<file path="src/rtl/print_pkg.sv">
// ============================================================================
// Module      : print_pkg
// Description : Shared types and default constants for the print engine.
// Revision    : 1.0 - initial release
// ============================================================================
`default_nettype none

package print_pkg;

    typedef enum logic [2:0] {
        ST_IDLE   = 3'd0,
        ST_FEED   = 3'd1,
        ST_LOADED = 3'd2,
        ST_PRINT  = 3'd3,
        ST_EJECT  = 3'd4,
        ST_FAULT  = 3'd5
    } state_t;

    localparam int unsigned c_TEMP_MAX     = 100;
    localparam int unsigned c_TEMP_READY   = 90;
    localparam int unsigned c_COOL_DIV     = 4;
    localparam int unsigned c_FEED_CYCLES  = 4;
    localparam int unsigned c_PRINT_CYCLES = 8;
    localparam int unsigned c_JAM_TIMEOUT  = 16;

    localparam int c_ERR_COLD  = 0;
    localparam int c_ERR_PROTO = 1;
    localparam int c_ERR_JAM   = 2;
    localparam int c_NUM_ERR   = 3;

    function automatic logic [7:0] sat_add8(input logic [7:0] a, input logic [7:0] b);
        logic [8:0] sum;
        sum = {1'b0, a} + {1'b0, b};
        return sum[8] ? 8'hFF : sum[7:0];
    endfunction

endpackage

`default_nettype wire

</file>
<file path="src/rtl/print_engine_if.sv">
// ============================================================================
// Module      : print_engine_if
// Description : Host-side control/status bundle of the print engine.
//               paper_sensor exists only when JAM_DETECT_EN is defined.
// Revision    : 1.0 - initial release
// ============================================================================
`default_nettype none

interface print_engine_if;

    logic        warm;
    logic        loadpage;
    logic        printpage;
    logic        refill;
    logic [7:0]  refill_cnt;
    logic        clear_err;
`ifdef JAM_DETECT_EN
    logic        paper_sensor;
`endif
    logic        hot;
    logic        busy;
    logic        page_loaded;
    logic        page_done;
    logic        paper_out;
    logic        err_cold;
    logic        err_proto;
    logic        err_jam;
    logic [7:0]  tray_count;
    logic [15:0] pages_printed;

    modport master (
`ifdef JAM_DETECT_EN
        output paper_sensor,
`endif
        output warm, loadpage, printpage, refill, refill_cnt, clear_err,
        input  hot, busy, page_loaded, page_done, paper_out,
        input  err_cold, err_proto, err_jam, tray_count, pages_printed
    );

    modport slave (
`ifdef JAM_DETECT_EN
        input  paper_sensor,
`endif
        input  warm, loadpage, printpage, refill, refill_cnt, clear_err,
        output hot, busy, page_loaded, page_done, paper_out,
        output err_cold, err_proto, err_jam, tray_count, pages_printed
    );

endinterface

`default_nettype wire

</file>
<file path="src/rtl/fuser_model.sv">
// ============================================================================
// Module      : fuser_model
// Description : Fuser temperature counter with cool-down divider and ready compare.
// Revision    : 1.0 - initial release
// ============================================================================
`default_nettype none

module fuser_model #(
    parameter int unsigned TEMP_MAX   = 100,
    parameter int unsigned TEMP_READY = 90,
    parameter int unsigned COOL_DIV   = 4
) (
    input  wire logic clk,
    input  wire logic rst_n,
    input  wire logic i_warm,
    output logic      o_hot
);

    localparam int c_DIV_W = (COOL_DIV > 1) ? $clog2(COOL_DIV) : 1;
    localparam logic [c_DIV_W-1:0] c_DIV_LAST = c_DIV_W'(COOL_DIV - 1);

    logic [6:0]         r_temp;
    logic [c_DIV_W-1:0] r_div;

    // Heating holds the divider at zero, so cooling always restarts a full period.
    always_ff @(posedge clk or negedge rst_n) begin
        if (!rst_n) begin
            r_temp <= '0;
            r_div  <= '0;
        end else if (i_warm) begin
            r_div <= '0;
            if (r_temp < 7'(TEMP_MAX))
                r_temp <= r_temp + 7'd1;
        end else if (r_div == c_DIV_LAST) begin
            r_div <= '0;
            if (r_temp != 7'd0)
                r_temp <= r_temp - 7'd1;
        end else begin
            r_div <= r_div + 1'b1;
        end
    end

    assign o_hot = (r_temp >= 7'(TEMP_READY));

endmodule

`default_nettype wire

</file>
<file path="src/rtl/print_engine.sv">
// ============================================================================
// Module      : print_engine
// Description : Sheet feed / print / eject controller with tray and fuser.
//               Define JAM_DETECT_EN for sensor-driven feed with jam timeout.
// Revision    : 1.0 - initial release
// ============================================================================
`default_nettype none

module print_engine
    import print_pkg::*;
#(
    parameter int unsigned TEMP_MAX     = c_TEMP_MAX,
    parameter int unsigned TEMP_READY   = c_TEMP_READY,
    parameter int unsigned COOL_DIV     = c_COOL_DIV,
    parameter int unsigned FEED_CYCLES  = c_FEED_CYCLES,
    parameter int unsigned PRINT_CYCLES = c_PRINT_CYCLES,
    parameter int unsigned JAM_TIMEOUT  = c_JAM_TIMEOUT
) (
    input  wire logic     clk,
    input  wire logic     rst_n,
    print_engine_if.slave bus
);

    localparam int unsigned c_CNT_MAX0 = (FEED_CYCLES > PRINT_CYCLES) ? FEED_CYCLES : PRINT_CYCLES;
    localparam int unsigned c_CNT_MAX  = (c_CNT_MAX0 > JAM_TIMEOUT) ? c_CNT_MAX0 : JAM_TIMEOUT;
    localparam int          c_CNT_W    = $clog2(c_CNT_MAX + 1);

    state_t               r_state, w_state_next;
    logic [c_CNT_W-1:0]   r_cnt, w_cnt_next;
    logic [c_NUM_ERR-1:0] r_err, w_err_set;
    logic [7:0]           r_tray;
    logic [15:0]          r_pages;
    logic                 r_page_done;
    logic                 w_feed;
    logic                 w_page_fin;
    logic                 w_hot;

    fuser_model #(
        .TEMP_MAX   (TEMP_MAX),
        .TEMP_READY (TEMP_READY),
        .COOL_DIV   (COOL_DIV)
    ) u_fuser (
        .clk    (clk),
        .rst_n  (rst_n),
        .i_warm (bus.warm),
        .o_hot  (w_hot)
    );

    always_ff @(posedge clk or negedge rst_n) begin
        if (!rst_n) begin
            r_state <= ST_IDLE;
            r_cnt   <= '0;
        end else begin
            r_state <= w_state_next;
            r_cnt   <= w_cnt_next;
        end
    end

    // Protocol violations take priority over normal progress in every state.
    always_comb begin
        w_state_next = r_state;
        w_cnt_next   = r_cnt + 1'b1;
        w_feed       = 1'b0;
        w_page_fin   = 1'b0;
        w_err_set    = '0;
        unique case (r_state)
            ST_IDLE: begin
                w_cnt_next = '0;
                if (bus.printpage) begin
                    w_state_next           = ST_FAULT;
                    w_err_set[c_ERR_PROTO] = 1'b1;
                end else if (bus.loadpage && (r_tray != 8'd0)) begin
                    w_state_next = ST_FEED;
                    w_feed       = 1'b1;
                end
            end
            ST_FEED: begin
                if (bus.loadpage || bus.printpage) begin
                    w_state_next           = ST_FAULT;
                    w_err_set[c_ERR_PROTO] = 1'b1;
`ifdef JAM_DETECT_EN
                end else if (bus.paper_sensor) begin
                    w_state_next = ST_LOADED;
                    w_cnt_next   = '0;
                end else if (r_cnt == c_CNT_W'(JAM_TIMEOUT - 1)) begin
                    w_state_next         = ST_FAULT;
                    w_err_set[c_ERR_JAM] = 1'b1;
                end
`else
                end else if (r_cnt == c_CNT_W'(FEED_CYCLES - 1)) begin
                    w_state_next = ST_LOADED;
                    w_cnt_next   = '0;
                end
`endif
            end
            ST_LOADED: begin
                w_cnt_next = '0;
                if (bus.printpage) begin
                    if (w_hot) begin
                        w_state_next = ST_PRINT;
                    end else begin
                        w_state_next          = ST_FAULT;
                        w_err_set[c_ERR_COLD] = 1'b1;
                    end
                end
            end
            ST_PRINT: begin
                if (bus.loadpage) begin
                    w_state_next           = ST_FAULT;
                    w_err_set[c_ERR_PROTO] = 1'b1;
                end else if (r_cnt == c_CNT_W'(PRINT_CYCLES - 1)) begin
                    w_state_next = ST_EJECT;
                    w_cnt_next   = '0;
                end
            end
            ST_EJECT: begin
                if (bus.loadpage || bus.printpage) begin
                    w_state_next           = ST_FAULT;
                    w_err_set[c_ERR_PROTO] = 1'b1;
                end else if (r_cnt == c_CNT_W'(1)) begin
                    w_state_next = ST_IDLE;
                    w_page_fin   = 1'b1;
                end
            end
            ST_FAULT: begin
                w_cnt_next = '0;
                if (bus.clear_err)
                    w_state_next = ST_IDLE;
            end
            default: begin
                w_state_next = ST_IDLE;
                w_cnt_next   = '0;
            end
        endcase
    end

    // A feed only happens with a non-empty tray, so the saturated sum never underflows.
    always_ff @(posedge clk or negedge rst_n) begin
        if (!rst_n) begin
            r_tray      <= '0;
            r_pages     <= '0;
            r_err       <= '0;
            r_page_done <= 1'b0;
        end else begin
            r_tray      <= sat_add8(r_tray, bus.refill ? bus.refill_cnt : 8'd0) - {7'd0, w_feed};
            r_err       <= (bus.clear_err ? '0 : r_err) | w_err_set;
            r_page_done <= w_page_fin;
            if (w_page_fin)
                r_pages <= r_pages + 16'd1;
        end
    end

    assign bus.hot           = w_hot;
    assign bus.busy          = (r_state != ST_IDLE);
    assign bus.page_loaded   = (r_state == ST_LOADED);
    assign bus.page_done     = r_page_done;
    assign bus.paper_out     = (r_tray == 8'd0);
    assign bus.err_cold      = r_err[c_ERR_COLD];
    assign bus.err_proto     = r_err[c_ERR_PROTO];
    // Never set without jam detection, so this reads constant zero in that build.
    assign bus.err_jam       = r_err[c_ERR_JAM];
    assign bus.tray_count    = r_tray;
    assign bus.pages_printed = r_pages;

endmodule

`default_nettype wire

</file>
<file path="src/flat_wrapper.sv">
// flat-port wrapper written by rule: the top's interface ports become plain ports
module print_engine_flat import print_pkg::*;
#(
    parameter int unsigned TEMP_MAX     = c_TEMP_MAX,
    parameter int unsigned TEMP_READY   = c_TEMP_READY,
    parameter int unsigned COOL_DIV     = c_COOL_DIV,
    parameter int unsigned FEED_CYCLES  = c_FEED_CYCLES,
    parameter int unsigned PRINT_CYCLES = c_PRINT_CYCLES,
    parameter int unsigned JAM_TIMEOUT  = c_JAM_TIMEOUT
)
  (clk, rst_n, bus_warm, bus_loadpage, bus_printpage, bus_refill, bus_refill_cnt, bus_clear_err, bus_hot, bus_busy, bus_page_loaded, bus_page_done, bus_paper_out, bus_err_cold, bus_err_proto, bus_err_jam, bus_tray_count, bus_pages_printed);
  print_engine_if bus_i ();
  input  wire logic clk;
  input  wire logic rst_n;
  input wire logic [$bits(bus_i.warm)-1:0] bus_warm;
  input wire logic [$bits(bus_i.loadpage)-1:0] bus_loadpage;
  input wire logic [$bits(bus_i.printpage)-1:0] bus_printpage;
  input wire logic [$bits(bus_i.refill)-1:0] bus_refill;
  input wire logic [$bits(bus_i.refill_cnt)-1:0] bus_refill_cnt;
  input wire logic [$bits(bus_i.clear_err)-1:0] bus_clear_err;
  output wire logic [$bits(bus_i.hot)-1:0] bus_hot;
  output wire logic [$bits(bus_i.busy)-1:0] bus_busy;
  output wire logic [$bits(bus_i.page_loaded)-1:0] bus_page_loaded;
  output wire logic [$bits(bus_i.page_done)-1:0] bus_page_done;
  output wire logic [$bits(bus_i.paper_out)-1:0] bus_paper_out;
  output wire logic [$bits(bus_i.err_cold)-1:0] bus_err_cold;
  output wire logic [$bits(bus_i.err_proto)-1:0] bus_err_proto;
  output wire logic [$bits(bus_i.err_jam)-1:0] bus_err_jam;
  output wire logic [$bits(bus_i.tray_count)-1:0] bus_tray_count;
  output wire logic [$bits(bus_i.pages_printed)-1:0] bus_pages_printed;
  assign bus_i.warm = bus_warm;
  assign bus_i.loadpage = bus_loadpage;
  assign bus_i.printpage = bus_printpage;
  assign bus_i.refill = bus_refill;
  assign bus_i.refill_cnt = bus_refill_cnt;
  assign bus_i.clear_err = bus_clear_err;
  assign bus_hot = bus_i.hot;
  assign bus_busy = bus_i.busy;
  assign bus_page_loaded = bus_i.page_loaded;
  assign bus_page_done = bus_i.page_done;
  assign bus_paper_out = bus_i.paper_out;
  assign bus_err_cold = bus_i.err_cold;
  assign bus_err_proto = bus_i.err_proto;
  assign bus_err_jam = bus_i.err_jam;
  assign bus_tray_count = bus_i.tray_count;
  assign bus_pages_printed = bus_i.pages_printed;
  print_engine #(.TEMP_MAX(TEMP_MAX), .TEMP_READY(TEMP_READY), .COOL_DIV(COOL_DIV), .FEED_CYCLES(FEED_CYCLES), .PRINT_CYCLES(PRINT_CYCLES), .JAM_TIMEOUT(JAM_TIMEOUT)) u_core (.clk(clk), .rst_n(rst_n), .bus(bus_i));
endmodule
</file>
<file path="config.mk">
export PLATFORM = ihp-sg13g2
export DESIGN_NAME = print_engine_flat
export DESIGN_NICKNAME = d
export VERILOG_FILES = /design/src/rtl/print_pkg.sv /design/src/rtl/print_engine_if.sv /design/src/rtl/fuser_model.sv /design/src/rtl/print_engine.sv /design/src/flat_wrapper.sv
export SDC_FILE = /design/constraint.sdc
export NUM_CORES = 1
export LEC_CHECK = 0
export ABC_AREA = 1
export BUFFER_PORTS_ARGS = -buffer_cell sg13g2_buf_4
export CELL_PAD_IN_SITES_DETAIL_PLACEMENT = 0
export CELL_PAD_IN_SITES_GLOBAL_PLACEMENT = 1
export CORE_AREA = 18 18 134 108
export CTS_BUF_LIST = sg13g2_buf_4
export CTS_CLUSTER_SIZE = 5
export DETAILED_ROUTE_END_ITERATION = 10
export DIE_AREA = 0 0 152 126
export HOLD_SLACK_MARGIN = 0.1
export PLACE_DENSITY_LB_ADDON = 0.15
export SYNTH_ARGS = -nofsm -noshare
export SYNTH_HDL_FRONTEND = slang
export SYNTH_SLANG_ARGS = --single-unit
</file>
<file path="constraint.sdc">
create_clock -name clk -period 2.15 [get_ports clk]
set_input_delay 0.215 -clock clk [delete_from_list [all_inputs] [get_ports clk]]
set_output_delay 0.215 -clock clk [all_outputs]
set_load 0.1 [all_outputs]
</file>
==> run_results.csv, run 1 <==
group,metric,value,unit
pwr,swShare,36.4,%
logic_synthesis,synthSimpleGateAreaFrac,27.5,%
cells_and_area,fin_cells,371,
logic_synthesis,synth-seq-cells,44,
logic_synthesis,syn_area_per_cell,15.2,µm²
global_routing,grt.metal3_usage,9.72,%
floorplan,die_y,126,µm
setup_path,required,2.26,ns
logic_synthesis,yosysSeqAreaShare,48.8,%
drt,first_iter_violations,93,
timing,skew,0.00455,ns
clock_network,path_clk_slew,0.04,ns
global_routing,gr-total-overflow,0,
floorplan,floorplan.rows,23,
timing,tightest_slew,0.283,ns
logic_synthesis,ys_warn_count,1,
floorplan,n_tap_cell,0,
drt,wl_per_cell,20.5,µm
logic_synthesis,synth-main-ff-cell,"dfrbpq_1",
global_routing,grt_pass1_vias,2107,
pwr,peakVddDrop,4600,µV
timing,hold_viol_final,0,
hold_path,hp-start,"bus_warm",
run,cap_viol_max_count,0,
logic_synthesis,synth_comb_area_leader,"simple AND/OR/NAND/NOR gates",
drt,routed_wl,7.61,mm
logic_synthesis,synth_area_leaders,"dfrbpq_1 (49%), nand2_1 (6.7%), xnor2_1 (6.2%), a21oi_1 (4.7%), nor2_1 (4.1%)",
clock_network,h-tree-depth,3,
setup_path,path_class,"register to register",
pwr,power.share.sequential,49.8,%
logic_synthesis,netlist_area,4410,µm²
place,numPortBuffers,45,
setup_path,end_kind,"register",
place,place_congestion,0.496,
floorplan,ios,47,
timing,rsz0062_at_grt,"no",
global_routing,grtUsagemetal2,12.6,%
cells_and_area,area_growth_syn_to_layout,22.0,%
place,place_area,5180,µm²
timing,setup_violations,0,
drt,ant_nets,0,
pwr,p_sw,1090,µW
logic_synthesis,post-synth-top-area-fraction,48.8,%
logic_synthesis,synth_xor_area_share,9.86,%
cells_and_area,finish.net_count,384,
setup_path,critical_path.max_fanout,5,
logic_synthesis,synth_compound_area_share,8.96,%
logic_synthesis,synth.area.mux_share,0,%
setup_path,startpoint_type,"register",
global_routing,busiest_layer,"Metal2",
hold_path,hp-class,"input pin to register",
clock_network,cts_tree,"built",
floorplan,initial_core_util,43.9,%
timing,slew_headroom,88.7,%
pwr,p_clk_share,11.5,%
floorplan,die_w,152,µm
clock_network,clk-insertion-delay-late,0.23,ns
logic_synthesis,yosys.area.top_type,"dfrbpq_1",
cells_and_area,antenna_cells,0,
global_routing,grt_pass1_wl,12.0,mm
setup_path,rr_endpoint,"u_core.bus.pages_printed[15]",
logic_synthesis,syn_nets,306,
setup_path,worstPathArrival,2.08,ns
setup_path,reg2reg_setup_slack,0.18,ns
floorplan,die_area,19200,µm²
clock_network,cts_root_buffer,"buf_4",
timing,min_period,1.97,ns
global_routing,grt.total_usage,5.49,%
outcome,status,"finished, final reports clean",
logic_synthesis,synth.lib_cells_used.distinct,29,
timing,max_freq,0.508,GHz
pwr,comb_power_share,38.7,%
drt,route.detailed.drc,0,
cells_and_area,fin_area,5390,µm²
global_routing,grt_antenna_before_repair,0,
drt,vias,2043,
global_routing,use_metal4,0,%
cells_and_area,layout-drive-gt1-share,20.5,%
place,post-place-cells,351,
pwr,totalPowerFinal,2990,µW
floorplan,core,10100,µm²
timing,setup_tns,0,ns
drt,firstDrtPassIters,4,
drt,via_per_inst,5.51,
pwr,power.density,554,nW/µm²
pwr,power_leakage,0.320,µW
timing,fanout_violations,0,
global_routing,grt_max_degree,9,
hold_path,whs_endpoint,"u_core.u_fuser.r_div[0]",
place,dpl.hpwl,6.16,mm
hold_path,hold_depth,2,
clock_network,numCtsBuffers,9,
timing,slew_violations,0,
clock_network,clock_path_buffers,2,
pwr,p_int,1900,µW
setup_path,r2r-start,"u_core.r_state[1]",
cells_and_area,fill_cells,587,
logic_synthesis,syn_inst,291,
setup_path,reg2reg_depth,20,
timing,period_share,91.5,%
clock_network,cts.sinks,44,
==> cells in the final DEF, fill, tap and decap left out, types with 2 or more instances in the layout <==
cell      count
buf_4        54
dfrbpq_1     42
nand2_1      40
inv_1        31
nor2_1       25
buf_1        25
a21oi_1      23
nand3_1      19
xnor2_1      19
o21ai_1      18
xor2_1       11
nor3_1       11
nor2b_1       8
nand2_2       7
nand4_1       5
nor2b_2       5
nor4_1        3
and2_1        3
nand2b_1      3
and3_1        3
inv_4         2
inv_2         2
nor2_2        2
nand3b_1      2
dfrbpq_2      2
==> cell usage after synthesis (5+ instances only) <==
cell type / instances
nand2_2: 6
a21oi_1: 23
nor3_1: 11
nand3_1: 19
nor2_1: 25
nand2_1: 41
nor2b_1: 8
nand4_1: 5
xor2_1: 11
nor2b_2: 5
inv_1: 27
o21ai_1: 18
xnor2_1: 19
dfrbpq_1: 44
==> power by group through the flow <==
stage / Sequential, µW / Clock (µW) / Combinational (µW)
2_1_floorplan: 1740 / 0 / 604
6_report: 1490 / 343 / 1160
4_1_cts: 1490 / 351 / 1150
3_3_place_gp: 1500 / 0 / 1150
5_1_grt: 1510 / 384 / 1260
3_5_place_dp: 1500 / 0 / 1150
==> what timing repair did <==
| item | 4_1_cts | 5_1_grt |
|---|---|---|
| endpoints found under the hold margin | 0 | 0 |
| gates resized for setup | 0 | 3 |
| endpoints found under the setup margin | 0 | 2 |
| setup buffers | 0 | 7 |
| hold buffers | 0 | 0 |
==> final cells by class <==
type                       count  area (µm²)  share of cell area, %
multi-input combinational    212        2050                   38.1
sequential                    44        2160                   40.1
clock buffer                   9         131                   2.43
tie                            1        7.26                  0.135
timing repair buffer          70         835                   15.5
inverter                      31         183                   3.40
clock inverter                 4        21.8                  0.404
==> per-layer routing <==
metal,vias up,wire [µm]
Metal4,0,60
Metal1,1144,-
Metal2,883,3810
Metal5,-,0
Metal3,16,3740
==> logic make-up after synthesis <==
group	count (synthesis)
DFF	44
xor gates and xnor gates	30
and+or+nand+nor	139
AOI/OAI and AO/OA	43
buffers and inverters	34
other	1
==> flip-flops by register name (all words and copies together), names as in the netlist <==
name                      count
u_core.u_fuser.r_div          2
u_core.r_state                3
u_core.bus.pages_printed     16
u_core.bus.page_done          1
u_core.r_cnt                  5
u_core.r_err                  2
u_core.u_fuser.r_temp         7
u_core.bus.tray_count         8
==> worst max-delay path by stage <==
| stage | to | startpoint | cells after the start | slack (ns) |
|---|---|---|---|---|
| 2_1_floorplan | u_core.bus.tray_count[7] | u_core.bus.tray_count[2] | 18 | 0.05 |
| 3_3_place_gp | u_core.bus.pages_printed[15] | bus_printpage | 19 | 0.11 |
| 3_5_place_dp | u_core.bus.pages_printed[15] | u_core.r_state[1] | 20 | 0.09 |
| 4_1_cts | u_core.bus.pages_printed[15] | u_core.r_state[1] | 20 | 0.08 |
| 5_1_grt | u_core.bus.pages_printed[15] | u_core.r_cnt[4] | 20 | 0.001 |
| 6_report | u_core.bus.pages_printed[15] | u_core.r_state[1] | 20 | 0.18 |
==> critical path: stages, from the launching register on <==
cell and delay (ns):
dfrbpq_1 0.23, inv_4 0.05, nand3_1 0.12, inv_2 0.07, nand3_1 0.13, inv_2 0.05
nand3_1 0.15, nor2_2 0.11, and2_2 0.13, nand2_2 0.06, nor2b_2 0.08, nand2_2 0.07
nor2b_2 0.07, nand2_2 0.07, nor2b_2 0.07, nand2_2 0.06, nor2b_2 0.07, nand2_2 0.07
nor2b_2 0.07, nand2_2 0.05, xnor2_1 0.08
==> per-stage QoR <==
stage               setup slack, ns  hold WS, ns  utilization (%)
floorplan                    0.0522        0.236                -
global placement              0.113        0.248             51.5
detailed placement           0.0915        0.256             51.5
CTS                          0.0792        0.144             53.0
global route                0.00134        0.128             53.6
finish                        0.183        0.150             53.6
Note: power is estimated with default switching activity, not from simulation.
==> inputs of run 2 (changes only) <==
CELL_PAD_IN_SITES_DETAIL_PLACEMENT = 1   (was 0)
==> run_results.csv, run 2 (same netlist as run 1, synthesis figures left out) <==
group,metric,value,unit
cells_and_area,largest_register_ffs,16,
global_routing,grt_pass1_vias,2345,
global_routing,grt_max_degree,9,
clock_network,clock_path_buffers,2,
timing,fanout_violations,0,
place,dpl.hpwl,6.96,mm
cells_and_area,layout_commonest_cell,"buf_4",
setup_path,path_buf_inv,3,
drt,first_iter_violations,102,
setup_path,cpLargestDelayFamily,"simple AND/OR/NAND/NOR gates",
clock_network,h-tree-depth,3,
drt,via_per_inst,5.78,
drt,metal3WireLength,3.91,mm
clock_network,cts.sinks,44,
drt,route.detailed.drc,0,
drt,dr_wl_metal4,76,µm
pwr,power_leakage,0.283,µW
timing,period_share,92.0,%
floorplan,ios,47,
clock_network,cts_root_buffer,"buf_4",
floorplan,die_area,19200,µm²
setup_path,crit_slowest_cell,"dfrbpq_1",
floorplan,floorplan.rows,23,
floorplan,initial_core_util,43.9,%
clock_network,path_clk_slew,0.05,ns
global_routing,grt_antenna_before_repair,0,
hold_path,hp-class,"input pin to register",
timing,tightest_slew,0.315,ns
setup_path,critical_path.max_fanout,4,
timing,setup_tns,0,ns
pwr,power.density,561,nW/µm²
timing,slew_violations,0,
timing,rsz0062_at_grt,"yes",
timing,max_freq,0.506,GHz
floorplan,core,10100,µm²
clock_network,cts_tree,"built",
place,numPortBuffers,45,
timing,min_period,1.98,ns
drt,wl_metal2,4.69,mm
setup_path,end_kind,"register",
timing,hold_slack,0.147,ns
setup_path,path_common_cell,"nand2_2",
outcome,status,"finished, final reports clean",
clock_network,ctsHoldBuffers,0,
setup_path,path_cells,"inv_4 -> nand3_1 -> inv_2 -> nand3_1 -> inv_2 -> nand3_1 -> nor2_2 -> and2_2 -> nand2_2 -> nor2b_2 -> nand2_2 -> nor2b_2 -> nand2_2 -> nor2b_2 -> nand2_2 -> nor2b_2 -> nand2_2 -> nor2b_2 -> nand2_2 -> xnor2_1",
floorplan,die_y,126,µm
global_routing,gr-total-overflow,0,
pwr,peakVddDrop,4170,µV
floorplan,die_w,152,µm
cells_and_area,final_cell_mix,"buf_4 (54), dfrbpq_1 (42), nand2_1 (40)",
drt,top_layer_used,"Metal4",
setup_path,slowest_delay,0.22,ns
floorplan,n_tap_cell,0,
cells_and_area,area_growth_syn_to_layout,21.9,%
setup_path,path_class,"register to register",
drt,routed_wl,8.68,mm
cells_and_area,antenna_cells,0,
drt,wl_per_cell,23.5,µm
cells_and_area,layout-drive-gt1-share,20.9,%
place,place_congestion,0.496,
run,cap_viol_max_count,0,
global_routing,grt_pass1_wl,14.1,mm
drt,firstDrtPassIters,4,
timing,skew,0.00511,ns
timing,slew_headroom,87.4,%
drt,ant_nets,0,
setup_path,worstPathArrival,2.10,ns
drt,vias,2131,
cells_and_area,fill_cells,712,
clock_network,numCtsBuffers,9,
timing,hold_viol_final,0,
clock_network,clk-insertion-delay-late,0.23,ns
setup_path,startpoint_type,"register",
global_routing,grt.total_usage,6.45,%
setup_path,required,2.27,ns
timing,setup_violations,0,
cells_and_area,finish.net_count,382,
==> run 2: stage by stage <==
stage	total power (µW)	instance area, µm²	util (%)	cells	setup slack (ns)
2_1_floorplan	2340	4410	-	291	0.0522
3_5_place_dp	2670	5180	51.5	351	0.0534
4_1_cts	3030	5330	53.0	364	0.0407
5_1_grt	3200	5380	53.5	369	-0.0257
3_3_place_gp	2650	5180	51.5	351	0.113
6_report	3020	5380	53.5	369	0.173
==> run 2: cell type report <==
cell class | count | area, µm² | share of cell area [%]
clock buffers | 9 | 131 | 2.43
clock inverters | 4 | 21.8 | 0.405
repair buffers | 68 | 820 | 15.2
inverters | 31 | 183 | 3.41
multi-input cells | 212 | 2060 | 38.2
tie cells | 1 | 7.26 | 0.135
flip-flops and latches | 44 | 2160 | 40.1
==> run 2: repair_timing <==
item | in CTS | in global routing
setup buffers | 0 | 5
setup endpoints to repair | 0 | 6
resized for setup | 0 | 4
==> run 2: worst paths after layout <==
kind / start / to / slack (ns) / cells past startpoint
min reg2reg: u_core.u_fuser.r_div[0] / u_core.u_fuser.r_div[0] / 0.27 / 1
max in group asynchronous: rst_n / u_core.r_err[1] / 1.46 / 3
min: bus_warm / u_core.u_fuser.r_div[0] / 0.15 / 2
min in group asynchronous: rst_n / u_core.u_fuser.r_temp[3] / 0.19 / 1
max: u_core.r_state[0] / u_core.bus.pages_printed[15] / 0.17 / 20
max reg2reg: u_core.r_state[0] / u_core.bus.pages_printed[15] / 0.17 / 20
==> run 2: power by group <==
group | total [µW] | internal [µW] | switching (µW)
clock network | 349 | 159 | 190
logic | 1180 | 373 | 806
registers | 1490 | 1370 | 125
total | 3020 | 1900 | 1120
==> run 2: per-layer routing <==
metal	GRT usage (%)	vias to the layer above
Metal1	-	1141
Metal2	16.0	978
Metal3	10.5	12
Metal4	0	0
Metal5	0	-
==> inputs of run 3 (changes only) <==
CORE_AREA = 18 18 130 106   (was 18 18 134 108)
DIE_AREA = 0 0 148 124   (was 0 0 152 126)
clock period = 2.5 ns   (was 2.15 ns; I/O delays follow)
==> run_results.csv, run 3 (same netlist as run 1, synthesis figures left out) <==
group,metric,value,unit
outcome,status,"finished, final reports clean",
setup_path,worstPathArrival,2.23,ns
timing,period_share,85.1,%
global_routing,grt_antenna_before_repair,0,
timing,hold_slack,0.194,ns
drt,via_per_inst,5.83,
clock_network,path_clk_slew,0.05,ns
timing,setup_violations,0,
timing,slew_headroom,87.8,%
floorplan,ios,47,
cells_and_area,antenna_cells,0,
clock_network,cts_root_buffer,"buf_4",
drt,ant_nets,0,
setup_path,critical_path.max_fanout,5,
clock_network,cts_tree,"built",
timing,hold_viol_final,0,
drt,vias,2081,
floorplan,die_area,18400,µm²
timing,min_period,2.13,ns
place,place_congestion,0.485,
drt,wl_per_cell,23.3,µm
setup_path,required,2.60,ns
setup_path,end_kind,"register",
cells_and_area,layout-drive-gt1-share,20.4,%
pwr,power.density,486,nW/µm²
floorplan,core,9680,µm²
clock_network,numCtsBuffers,9,
cells_and_area,fin_area,5280,µm²
timing,tightest_slew,0.305,ns
clock_network,cts.sinks,44,
hold_path,hp-class,"input pin to register",
timing,max_freq,0.470,GHz
place,place_area,5130,µm²
drt,routed_wl,8.31,mm
floorplan,die_w,148,µm
cells_and_area,layout_commonest_cell,"buf_4",
global_routing,gr-total-overflow,0,
clock_network,h-tree-depth,3,
global_routing,grt_pass1_wl,13.7,mm
global_routing,grt.total_usage,6.50,%
cells_and_area,final_cell_mix,"buf_4 (54), dfrbpq_1 (44), nand2_1 (41)",
drt,first_iter_violations,72,
pwr,peakVddDrop,6370,µV
floorplan,initial_core_util,45.6,%
timing,rsz0062_at_grt,"no",
clock_network,ctsHoldBuffers,0,
place,numPortBuffers,45,
floorplan,floorplan.rows,23,
run,cap_viol_max_count,0,
global_routing,grt_pass1_vias,2262,
timing,slew_violations,0,
pwr,power_leakage,0.272,µW
cells_and_area,area_growth_syn_to_layout,19.6,%
timing,setup_tns,0,ns
drt,firstDrtPassIters,4,
timing,skew,0.00492,ns
floorplan,n_tap_cell,0,
global_routing,grt_max_degree,9,
cells_and_area,largest_register_ffs,16,
clock_network,post-cts-setup-buffers,0,
clock_network,clock_path_buffers,2,
timing,fanout_violations,0,
setup_path,path_class,"register to register",
drt,route.detailed.drc,0,
clock_network,clk-insertion-delay-late,0.23,ns
clock_network,cts_resized,0,
floorplan,die_y,124,µm
setup_path,startpoint_type,"register",
place,dpl.hpwl,6.96,mm
cells_and_area,finish.net_count,370,
==> run 3: layout make-up <==
class                           count  area [µm²]
Clock inverter                      4        21.8
Tie cell                            1        7.26
Timing Repair Buffer               56         733
Multi-Input combinational cell    212        2050
Fill cell                         665        4400
Inverter                           31         183
Clock buffer                        9         131
Sequential cell                    44        2160
==> run 3: worst max-delay path, cell delays in order, from the launching register on <==
cell      delay, ns
dfrbpq_1       0.23
inv_4          0.05
nand3_1        0.15
inv_2          0.08
nand3_1        0.14
inv_2          0.06
nand3_1        0.16
nor2_2         0.11
and2_2         0.14
nand2_2        0.07
nor2b_2        0.08
nand2_2        0.07
nor2b_2        0.08
nand2_2        0.07
nor2b_2        0.08
nand2_2        0.07
nor2b_2        0.08
nand2_2        0.07
nor2b_2        0.08
nand2_2        0.06
xnor2_1        0.09
==> run 3: where the power goes <==
group          switching (µW)  internal [µW]  total [µW]
Clock                     155            137         292
Sequential                110           1170        1280
Combinational             678            313         992
Total                     943           1620        2570
==> run 3: path summary, 6_finish.rpt <==
path,depth (start not counted),from,endpoint,slack (ns)
max,20,u_core.r_state[1],u_core.bus.pages_printed[15],0.37
min,2,bus_warm,u_core.u_fuser.r_div[0],0.19
max reg2reg,20,u_core.r_state[1],u_core.bus.pages_printed[15],0.37
min reg2reg,1,u_core.u_fuser.r_div[0],u_core.u_fuser.r_div[0],0.26
max in group asynchronous,3,rst_n,u_core.bus.tray_count[7],1.73
min in group asynchronous,1,rst_n,u_core.r_cnt[0],0.23
==> run 3: metal layers <==
metal / GRT usage (%) / vias up / wire, µm
Metal1: - / 1119 / -
Metal2: 15.8 / 944 / 4350
Metal3: 10.8 / 16 / 3820
Metal4: 0 / 2 / 120
Metal5: 0 / - / 20
==> run 3: through the flow <==
| stage | utilization, % | instances | setup WS [ns] | total power, µW |
|---|---|---|---|---|
| floorplan | - | 291 | 0.402 | 2010 |
| global route | 54.5 | 357 | 0.157 | 2720 |
| finish | 54.5 | 357 | 0.372 | 2570 |
| global placement | 52.9 | 344 | 0.449 | 2280 |
| detailed placement | 52.9 | 344 | 0.365 | 2290 |
| CTS | 54.5 | 357 | 0.353 | 2590 |
